**config.mk**
```make
export PLATFORM = asap7
export DESIGN_NAME = axis_packet_arbiter
export DESIGN_NICKNAME = d
export VERILOG_FILES = /design/src/rtl/axis_packet_arbiter.sv
export SDC_FILE = /design/constraint.sdc
export NUM_CORES = 1
export LEC_CHECK = 0
export BUFFER_PORTS_ARGS = -buffer_cell BUFx2_ASAP7_75t_R
export CORE_ASPECT_RATIO = 1.25
export CORE_MARGIN = 1.5
export CORE_UTILIZATION = 41
export CORNER = TC
export CTS_CLUSTER_SIZE = 30
export DETAILED_ROUTE_END_ITERATION = 8
export GPL_TIMING_DRIVEN = 0
export PLACE_DENSITY = 0.79
export SLEW_MARGIN = 20
export SYNTH_ARGS = -nofsm -noshare
export SYNTH_HDL_FRONTEND = slang
export SYNTH_SLANG_ARGS = --single-unit
export TNS_END_PERCENT = 30
```
**constraint.sdc**
```tcl
# times in ps, capacitances in fF
create_clock -name clk -period 300 [get_ports clk]
set_clock_uncertainty 5 [all_clocks]
set_input_delay 15 -clock clk [delete_from_list [all_inputs] [get_ports clk]]
set_output_delay 15 -clock clk [all_outputs]
set_load 1 [all_outputs]
```
**src/rtl/axis_packet_arbiter.sv**
```systemverilog
// -----------------------------------------------------------------------------
// axis_packet_arbiter
//
// Shares one AXI-Stream payload input of the Ethernet packet generator
// between NUM_SRC requesters. The arbiter works round-robin and grants whole
// packets. Every outgoing packet is exactly PACKET_PAYLOAD_WORDS beats long.
// A short source packet is zero-padded to that length. A long source packet is
// truncated, and the rest of it is accepted and dropped.
//
// Optional build macro: ARB_STATS_EN. When it is defined, the block adds
// saturating 16-bit counters for packets, padded packets and truncated packets.
//
// Ports:
//   clk, rst           clock; synchronous active-high reset
//   s_axis_tdata       source data; source i uses slice [i*W +: W], W=WORD_BYTES*8
//   s_axis_tvalid      per-source valid
//   s_axis_tlast       per-source last
//   s_axis_tready      per-source ready
//   m_axis_tdata       data to the packet generator
//   m_axis_tvalid      valid to the packet generator
//   m_axis_tlast       last; high on beat PACKET_PAYLOAD_WORDS only
//   m_axis_tready      ready from the packet generator
//   grant_id           source currently granted, or the last one granted
//   busy               high while a packet is in progress (PASS/PAD/DRAIN)
//   pkt_count          (ARB_STATS_EN) master tlast handshakes
//   pad_count          (ARB_STATS_EN) packets that were zero-padded
//   trunc_count        (ARB_STATS_EN) packets that were truncated
// -----------------------------------------------------------------------------
module axis_packet_arbiter #(
    parameter int NUM_SRC              = 4,
    parameter int WORD_BYTES           = 4,
    parameter int PACKET_PAYLOAD_WORDS = 64
) (
    input  logic                                clk,
    input  logic                                rst,
    input  logic [NUM_SRC*WORD_BYTES*8-1:0]     s_axis_tdata,
    input  logic [NUM_SRC-1:0]                  s_axis_tvalid,
    input  logic [NUM_SRC-1:0]                  s_axis_tlast,
    output logic [NUM_SRC-1:0]                  s_axis_tready,
    output logic [WORD_BYTES*8-1:0]             m_axis_tdata,
    output logic                                m_axis_tvalid,
    output logic                                m_axis_tlast,
    input  logic                                m_axis_tready,
    output logic [$clog2(NUM_SRC)-1:0]          grant_id,
    output logic                                busy
`ifdef ARB_STATS_EN
    ,
    output logic [15:0]                         pkt_count,
    output logic [15:0]                         pad_count,
    output logic [15:0]                         trunc_count
`endif
);

    localparam int W  = WORD_BYTES * 8;
    localparam int GW = $clog2(NUM_SRC);
    localparam int BW = $clog2(PACKET_PAYLOAD_WORDS + 1);

    typedef logic [GW:0] sum_t;
    typedef enum logic [1:0] {
        ST_IDLE  = 2'd0,
        ST_PASS  = 2'd1,
        ST_PAD   = 2'd2,
        ST_DRAIN = 2'd3
    } state_t;

    state_t          r_state;
    logic [BW-1:0]   r_beat_cnt;
    logic [GW-1:0]   r_grant_id;
    logic [GW-1:0]   r_rr_ptr;

    logic [2*NUM_SRC-1:0] w_rot;
    logic                 w_found;
    logic [GW-1:0]        w_off;
    sum_t                 w_sum;
    logic [GW-1:0]        w_winner;
    logic [GW-1:0]        w_next_ptr;
    logic [W-1:0]         w_src_data;
    logic                 w_src_valid;
    logic                 w_src_last;
    logic                 w_last_beat;
    logic                 w_m_hs;

    // Round-robin search: rotate the request vector so rr_ptr sits at bit 0,
    // find the first set bit, then map the offset back to a source index.
    always_comb begin
        w_rot   = {s_axis_tvalid, s_axis_tvalid} >> r_rr_ptr;
        w_found = 1'b0;
        w_off   = '0;
        for (int k = 0; k < NUM_SRC; k++) begin
            if (!w_found) begin
                if (w_rot[0]) begin
                    w_found = 1'b1;
                end else begin
                    w_off = w_off + 1'b1;
                end
            end else begin
                w_found = 1'b1;
            end
            w_rot = w_rot >> 1;
        end
        w_sum = {1'b0, r_rr_ptr} + {1'b0, w_off};
        if (w_sum >= sum_t'(NUM_SRC)) begin
            w_winner = GW'(w_sum - sum_t'(NUM_SRC));
        end else begin
            w_winner = GW'(w_sum);
        end
    end

    assign w_next_ptr  = (r_grant_id == GW'(NUM_SRC - 1)) ? '0 : (r_grant_id + 1'b1);
    assign w_src_data  = W'(s_axis_tdata >> (r_grant_id * W));
    assign w_src_valid = s_axis_tvalid[r_grant_id];
    assign w_src_last  = s_axis_tlast[r_grant_id];
    assign w_last_beat = (r_beat_cnt == BW'(PACKET_PAYLOAD_WORDS - 1));
    assign w_m_hs      = m_axis_tvalid & m_axis_tready;

    assign grant_id = r_grant_id;
    assign busy     = (r_state != ST_IDLE);

    // Packet FSM: state, beat counter, grant and round-robin pointer.
    always_ff @(posedge clk) begin
        if (rst) begin
            r_state    <= ST_IDLE;
            r_beat_cnt <= '0;
            r_grant_id <= '0;
            r_rr_ptr   <= '0;
        end else begin
            case (r_state)
                ST_IDLE: begin
                    if (w_found) begin
                        r_grant_id <= w_winner;
                        r_state    <= ST_PASS;
                    end
                end
                ST_PASS: begin
                    if (w_m_hs) begin
                        if (w_last_beat) begin
                            // A full-length beat without source tlast leaves
                            // the tail of the source packet to be drained.
                            if (w_src_last) begin
                                r_beat_cnt <= '0;
                                r_rr_ptr   <= w_next_ptr;
                                r_state    <= ST_IDLE;
                            end else begin
                                r_beat_cnt <= r_beat_cnt + 1'b1;
                                r_state    <= ST_DRAIN;
                            end
                        end else begin
                            r_beat_cnt <= r_beat_cnt + 1'b1;
                            if (w_src_last) begin
                                r_state <= ST_PAD;
                            end
                        end
                    end
                end
                ST_PAD: begin
                    if (w_m_hs) begin
                        if (w_last_beat) begin
                            r_beat_cnt <= '0;
                            r_rr_ptr   <= w_next_ptr;
                            r_state    <= ST_IDLE;
                        end else begin
                            r_beat_cnt <= r_beat_cnt + 1'b1;
                        end
                    end
                end
                ST_DRAIN: begin
                    if (w_src_valid && w_src_last) begin
                        r_beat_cnt <= '0;
                        r_rr_ptr   <= w_next_ptr;
                        r_state    <= ST_IDLE;
                    end
                end
                default: begin
                    r_beat_cnt <= '0;
                    r_state    <= ST_IDLE;
                end
            endcase
        end
    end

    // Datapath steering: master-side mux and per-source ready decode.
    always_comb begin
        m_axis_tdata  = '0;
        m_axis_tvalid = 1'b0;
        m_axis_tlast  = 1'b0;
        s_axis_tready = '0;
        case (r_state)
            ST_PASS: begin
                m_axis_tdata              = w_src_data;
                m_axis_tvalid             = w_src_valid;
                m_axis_tlast              = w_last_beat;
                s_axis_tready[r_grant_id] = m_axis_tready;
            end
            ST_PAD: begin
                m_axis_tvalid = 1'b1;
                m_axis_tlast  = w_last_beat;
            end
            ST_DRAIN: begin
                s_axis_tready[r_grant_id] = 1'b1;
            end
            default: begin
                m_axis_tvalid = 1'b0;
            end
        endcase
    end

`ifdef ARB_STATS_EN
    logic w_enter_pad;
    logic w_enter_drain;

    assign w_enter_pad   = (r_state == ST_PASS) && w_m_hs && w_src_last && !w_last_beat;
    assign w_enter_drain = (r_state == ST_PASS) && w_m_hs && w_last_beat && !w_src_last;

    function automatic logic [15:0] sat_inc(input logic [15:0] v);
        return (v == 16'hFFFF) ? v : (v + 16'd1);
    endfunction

    // Saturating statistics counters.
    always_ff @(posedge clk) begin
        if (rst) begin
            pkt_count   <= 16'd0;
            pad_count   <= 16'd0;
            trunc_count <= 16'd0;
        end else begin
            if (w_m_hs && m_axis_tlast) begin
                pkt_count <= sat_inc(pkt_count);
            end
            if (w_enter_pad) begin
                pad_count <= sat_inc(pad_count);
            end
            if (w_enter_drain) begin
                trunc_count <= sat_inc(trunc_count);
            end
        end
    end
`endif

endmodule

```
==> flow_summary.json, run 1 <==
{
  "rsz0062_at_grt": "yes",
  "layout_setup_ws_ps": -12.3,
  "cp_max_fo": 7,
  "critical_path.max_stage_delay_ps": 56,
  "worstHoldStart": "rst",
  "die_w_microns": 11.4,
  "root_buffer": "BUFx2",
  "globalplace.congestion": 0.611,
  "wl_mm": 1.24,
  "tightest_slew_ps": 54.4,
  "wire_per_inst_microns": 1.98,
  "synth_area_sq_um": 35.9,
  "hold_violations": 0,
  "place_hpwl_mm": 1.08,
  "tns_ps": -204,
  "grt_max_degree": 11,
  "htree_levels": 1,
  "post-route-min-period_ps": 312,
  "design.core.area_sq_um": 85.3,
  "worstSkewPairLatency_ps": 42,
  "syn_inst": 362,
  "drt_iter0_drc": 82,
  "rrSetupSlack_ps": -12,
  "maxCapViolations": 0,
  "setup-violations-final": 39,
  "ios": 180,
  "routed_via_density": 6.44,
  "dp_slack_ps": -21.7,
  "syn2layout_area_growth_pct": 50.4,
  "utilization": 0.633,
  "crit_chain": "BUFx6f > BUFx6f > OA211x2 > OR5x1 > AO221x2 > AND2x4 > OA211x2",
  "drc": 0,
  "final_cell_mix": "BUFx2 (175), AND2x2 (74), AO21x1 (70), OA211x2 (42), OR2x2 (35)",
  "ys_ff_latch": 13,
  "clkTransAtPathRegs_ps": 24,
  "cts_tree": "built",
  "n_antenna_cell": 0,
  "overflow": 0,
  "ir_drop_v": 0.00441,
  "multiInputGateArea_sq_um": 28.9,
  "synth_compound_area_frac": 0.392,
  "grt_pass1_wl_mm": 1.88,
  "seq_area_sq_um": 3.79,
  "track_usage": 0.0957,
  "critical_path_required_ps": 334,
  "yosysSeqAreaShare": 0.106,
  "fillers": 529,
  "drive_gt1_frac": 0.710,
  "slew_violations": 0,
  "dr_wl_m4_microns": 257,
  "synth_cell_types": 27,
  "fin_nets": 691,
  "cts_buffer_depth": 2,
  "ant_nets": 0,
  "layout_commonest_cell": "BUFx2",
  "yosysWarningCount": 1,
  "rr_worst_depth": 7,
  "r2r_start": "grant_id[1]",
  "wl_m2_microns": 350,
  "end_kind": "register",
  "io_buffer_count": 175,
  "start_kind": "register",
  "vias": 4041,
  "die_h_microns": 13.5,
  "violations": "negative setup slack",
  "grt_pass1_vias": 3998,
  "hold_path_class": "input pin to register",
  "power_w": 0.000924,
  "synth_simple_gate_area_frac": 0.395,
  "p_per_area_nw_per_um2": 17100,
  "min_delay_path_depth": 4,
  "period_share": 1.04,
  "maxSlewHeadroom": 0.830,
  "hold-path-endpoint": "r_state[0]",
  "rows": 38,
  "die-area_sq_um": 153,
  "firstDrtPassIters": 4,
  "cpMaxStageDelayCell": "OR5x1",
  "synth_fa_ha_area_frac": 0.00365,
  "initial_core_util": 0.421,
  "crit_family": "compound AO/OA/AOI/OAI gates",
  "syn_area_per_cell_sq_um": 0.0992,
  "clkSinkCount": 13,
  "syn-num-nets": 501,
  "wl_m3_microns": 541,
  "max_freq_mhz": 3200,
  "crit_arrival_ps": 346,
  "synth_xor_area_frac": 0.0134,
  "cts_buffers": 3,
  "cp_num_buf_inv": 2,
  "r2r-end": "r_beat_cnt[3]",
  "leakage_nw": 54.5,
  "criticalPathCategory": "register to register",
  "synth_comb_area_leader": "simple AND/OR/NAND/NOR gates",
  "status": "finished with violations"
}
how the worst max path moves through the flow:
stage                                  end  depth (start not counted)     startpoint
after floorplan              r_beat_cnt[3]                          6  r_beat_cnt[2]
after global placement       r_beat_cnt[3]                          6    grant_id[0]
after detailed placement     r_beat_cnt[3]                          6    grant_id[0]
after CTS                    r_beat_cnt[3]                          7    grant_id[1]
after global routing      m_axis_tdata[21]                          8    grant_id[1]
final                        r_beat_cnt[3]                          7    grant_id[1]
Yosys cell counts, drive strengths merged:
library cell,count,area share
NOR2,10,0.024
OR5,1,0.0032
XOR2,2,0.0089
AO21,71,0.17
INV,16,0.019
AOI22,1,0.0041
MAJ,1,0.0037
OR4,8,0.023
NAND3,1,0.0045
OAI21,8,0.026
OA31,1,0.0061
OA21,7,0.020
BUF,33,0.071
AND3,7,0.017
AND2,75,0.18
NAND2,13,0.032
OR2,35,0.085
DFFHQN,13,0.11
AOI21,4,0.013
XNOR2,1,0.0045
AO221,2,0.0085
AO222,1,0.0049
OA211,42,0.14
OR3,9,0.022
kinds of logic (layout without fill, tap and decap cells):
logic type      Yosys count  after routing
xor+xnor                  3              3
buf+inv                  49            238
fa+ha+maj                 1              1
compound gates          137            137
flops                    13             13
simple gates            159            159
stage by stage:
step                hold slack [ps]  std cells  instance area (sq um)
global placement               30.4        613                   50.9
CTS                            15.3        627                   53.0
detailed placement             30.9        613                   50.9
finish                         15.7        627                   54.0
global route                   15.0        627                   54.0
floorplan                      4.71        362                   35.9
what timing repair did:
item                                    CTS  global route
gates cloned                              1             0
hold buffers                              2             0
setup buffers                             7             0
gates resized for setup                  35            37
endpoints found under the hold margin     3             0
pin swaps                                 5             6
endpoints found under the setup margin   43            43
worst reg2reg max path, stage by stage, from the launching register on:
cell	delay [ps]
DFFHQNx1	55
BUFx6f	26
BUFx6f	23
OA211x2	34
OR5x1	56
AO221x2	49
AND2x4	26
OA211x2	35
report_power, final:
group	internal [W]	total (W)	switching (W)
Sequential	0.0000705	0.0000762	0.00000568
Clock	0.0000135	0.0000305	0.0000170
Combinational	0.000472	0.000817	0.000345
Total	0.000556	0.000924	0.000367
state kept, by name, indices dropped and copies added, names as in the netlist:
register / count
r_beat_cnt: 7
grant_id: 2
r_rr_ptr: 2
r_state: 2
final cells by class:
class,count,area share
Tap cell,76,0.0410
Multi-Input combinational cell,300,0.535
Buffer,33,0.0748
Clock buffer,4,0.00540
Timing Repair Buffer,185,0.260
Sequential cell,13,0.0702
Inverter,16,0.0138
layer usage:
layer | vias to the layer above | GRT usage | part of all wire
M7 | - | 0 | 0
M4 | 92 | 0.0974 | 0.21
M1 | 1639 | - | -
M3 | 334 | 0.182 | 0.44
M2 | 1976 | 0.155 | 0.28
M5 | 0 | 0.0400 | 0.075
M6 | 0 | 0 | 0
No activity file was read; power rests on OpenSTA's default activity.
==> inputs of run 2 (changes only) <==
- ABC_AREA: unset -> 1
- PLACE_DENSITY: 0.79 -> 0.8
==> run 2 against run 1 <==
  * The run now ends clean
  * Sequential share of layout area increased by 0.53 points
  * Sequential cell count unchanged
  * First-iteration DRC count decreased by 52%
  * Utilization decreased by 0.97 points
  * Worst hold slack got worse by 8.8 ps
  * Critical endpoint is now m_axis_tdata[21]
  * Critical path type is now register to primary output
  * Combinational power decreased by 43%
  * Cell count decreased by 10%
  * Sequential power increased by 2%
  * Via count decreased by 6.4%
  * Setup slack improved by 15 ps
==> flow_summary.json, run 2 <==
{
  "status": "completed",
  "firstDrtPassIters": 3,
  "rsz0062_at_grt": "yes",
  "track_usage": 0.0916,
  "syn_inst": 303,
  "final_cell_mix": "BUFx2 (191), AO22x1 (64), OA21x2 (35), NAND2x1 (32), AOI21x1 (22)",
  "fin_cells": 563,
  "drive_gt1_frac": 0.583,
  "globalplace.congestion": 0.549,
  "grt_pass1_vias": 3615,
  "synth_flop_cell": "DFFHQNx1",
  "overflow": 0,
  "wl_mm": 1.19,
  "root_buffer": "BUFx2",
  "ys_ff_latch": 13,
  "die-area_sq_um": 149,
  "setup-violations-final": 0,
  "syn-num-nets": 442,
  "cpMaxStageDelayCell": "DFFHQNx1",
  "wire_per_inst_microns": 2.12,
  "slew_violations": 0,
  "synthTopCellsByArea": "AO22x1 (24%), DFFHQNx1 (11%), OA21x2 (10%), NAND2x1 (8.6%), AOI21x1 (7.4%)",
  "worstSkewPairLatency_ps": 44,
  "synth_area_sq_um": 34.6,
  "synth_top_cell_by_area": "AO22x1",
  "top_register": "r_beat_cnt",
  "yosysSeqAreaShare": 0.110,
  "tns_ps": 0,
  "crit_arrival_ps": 277,
  "grt_pass1_wl_mm": 1.79,
  "critical_path.max_stage_delay_ps": 64,
  "period_share": 0.990,
  "hold_path_class": "input pin to register",
  "multiInputGateArea_sq_um": 27.7,
  "critical_path_required_ps": 280,
  "rows": 37,
  "ir_drop_v": 0.00301,
  "clkSinkCount": 13,
  "n_antenna_cell": 0,
  "initial_core_util": 0.425,
  "routed_via_density": 6.72,
  "io_buffer_count": 177,
  "fin_nets": 629,
  "fillers": 469,
  "htree_levels": 1,
  "cts_buffers": 3,
  "cts_buffer_depth": 2,
  "design.core.area_sq_um": 81.5,
  "p_per_area_nw_per_um2": 11500,
  "clkTransAtPathRegs_ps": 29,
  "min_delay_path_depth": 4,
  "rr_worst_depth": 9,
  "post-route-min-period_ps": 297,
  "ios": 180,
  "utilization": 0.623,
  "async_flop_share": 0,
  "yosysWarningCount": 1,
  "syn_area_per_cell_sq_um": 0.114,
  "yosys-top-cells-count": "AO22x1 (64), OA21x2 (35), NAND2x1 (34)",
  "maxCapViolations": 0,
  "place_hpwl_mm": 1.06,
  "syn2layout_area_growth_pct": 46.7,
  "hold_violations": 0,
  "largest_reg_flops": 7,
  "ant_nets": 0,
  "grt_max_degree": 11,
  "yosysTopAreaCellShare": 0.243,
  "drc": 0,
  "synth_cell_types": 32,
  "max_freq_mhz": 3370,
  "drt_iter0_drc": 39,
  "crit_top_cell": "BUFx2",
  "leakage_nw": 46.0,
  "tightest_slew_ps": 64.9,
  "end_kind": "primary output",
  "yosysMostFrequentCell": "AO22x1",
  "crit_chain": "BUFx12f > INVx5 > NOR2x2 > BUFx2 > AO22x1 > OA21x2 > BUFx2",
  "place_inst": 554,
  "start_kind": "register",
  "maxSlewHeadroom": 0.797,
  "layout_commonest_cell": "BUFx2",
  "timing.hold.ws_ps": 6.87,
  "cp_max_fo": 10,
  "cts_tree": "built",
  "die_w_microns": 11.2,
  "die_h_microns": 13.3,
  "vias": 3782,
  "criticalPathCategory": "register to primary output",
  "seq_area_sq_um": 3.83,
  "power_w": 0.000582
}
## run 2: cell count changes after synthesis, moves of 8 or more
cell / before / now
OA21x2: 7 / 35
AO22x1: 0 / 64
BUFx2: 31 / 17
AO21x1: 71 / 12
OR4x1: 8 / 0
OA211x2: 42 / 4
OR2x2: 35 / 0
AND2x2: 74 / 6
AOI21x1: 4 / 22
NAND2x1: 13 / 34
## run 2: power by group
| part | switching, W | leakage, nW | total [W] | internal, W |
|---|---|---|---|---|
| sequential | 0.0000133 | 3.03 | 0.0000777 | 0.0000644 |
| clock | 0.0000184 | 0.512 | 0.0000426 | 0.0000242 |
| combinational | 0.000232 | 42.5 | 0.000462 | 0.000230 |
## run 2: timing repair
item                                    4_1_cts  5_1_grt
setup buffers                                 0        4
gates resized for setup                       2       10
hold buffers                                  1        0
endpoints found under the setup margin       34       38
pin swaps                                     0        5
endpoints found under the hold margin         3        0
## run 2: logic make-up after synthesis
| group | after synthesis | synth area share |
|---|---|---|
| flops | 13 | 0.110 |
| buf+inv | 48 | 0.0948 |
| simple gates | 83 | 0.251 |
| xor+xnor | 5 | 0.0232 |
| compound gates | 154 | 0.522 |
## run 2: worst paths after layout
check | start | to | slack [ps]
max | grant_id[0] | m_axis_tdata[21] | 3
min | rst | grant_id[1] | 7
max reg2reg | grant_id[1] | r_rr_ptr[0] | 9
min reg2reg | r_beat_cnt[3] | r_beat_cnt[3] | 71
## run 2: layout make-up
class,instances,share of cell area
buffer,21,0.0388
clock buffer,4,0.00833
inverter,27,0.0276
multi-input combinational,242,0.545
sequential,13,0.0755
tap,74,0.0425
timing repair buffer,182,0.263
## run 2: stage by stage
step / instance area, sq um / setup WS, ps
floorplan: 34.6 / 11.3
global placement: 49.7 / -6.07
detailed placement: 49.7 / -7.58
CTS: 50.2 / 1.70
global route: 50.8 / -6.44
finish: 50.8 / 2.96
## run 2: critical path: cells and delay by family (launching register included)
family,cells,cell delay (ps)
buffers and inverters,4,94
DFF,1,64
and+or+nand+nor,1,16
AOI/OAI and AO/OA,2,55
## run 2: metal layers
metal / track usage / wire, microns / up-vias
M1: - / - / 1471
M2: 0.190 / 381 / 1899
M3: 0.182 / 518 / 315
M4: 0.0310 / 190 / 93
M5: 0.0432 / 101 / 2
M6: 0 / 0 / 2
M7: 0 / 0 / -
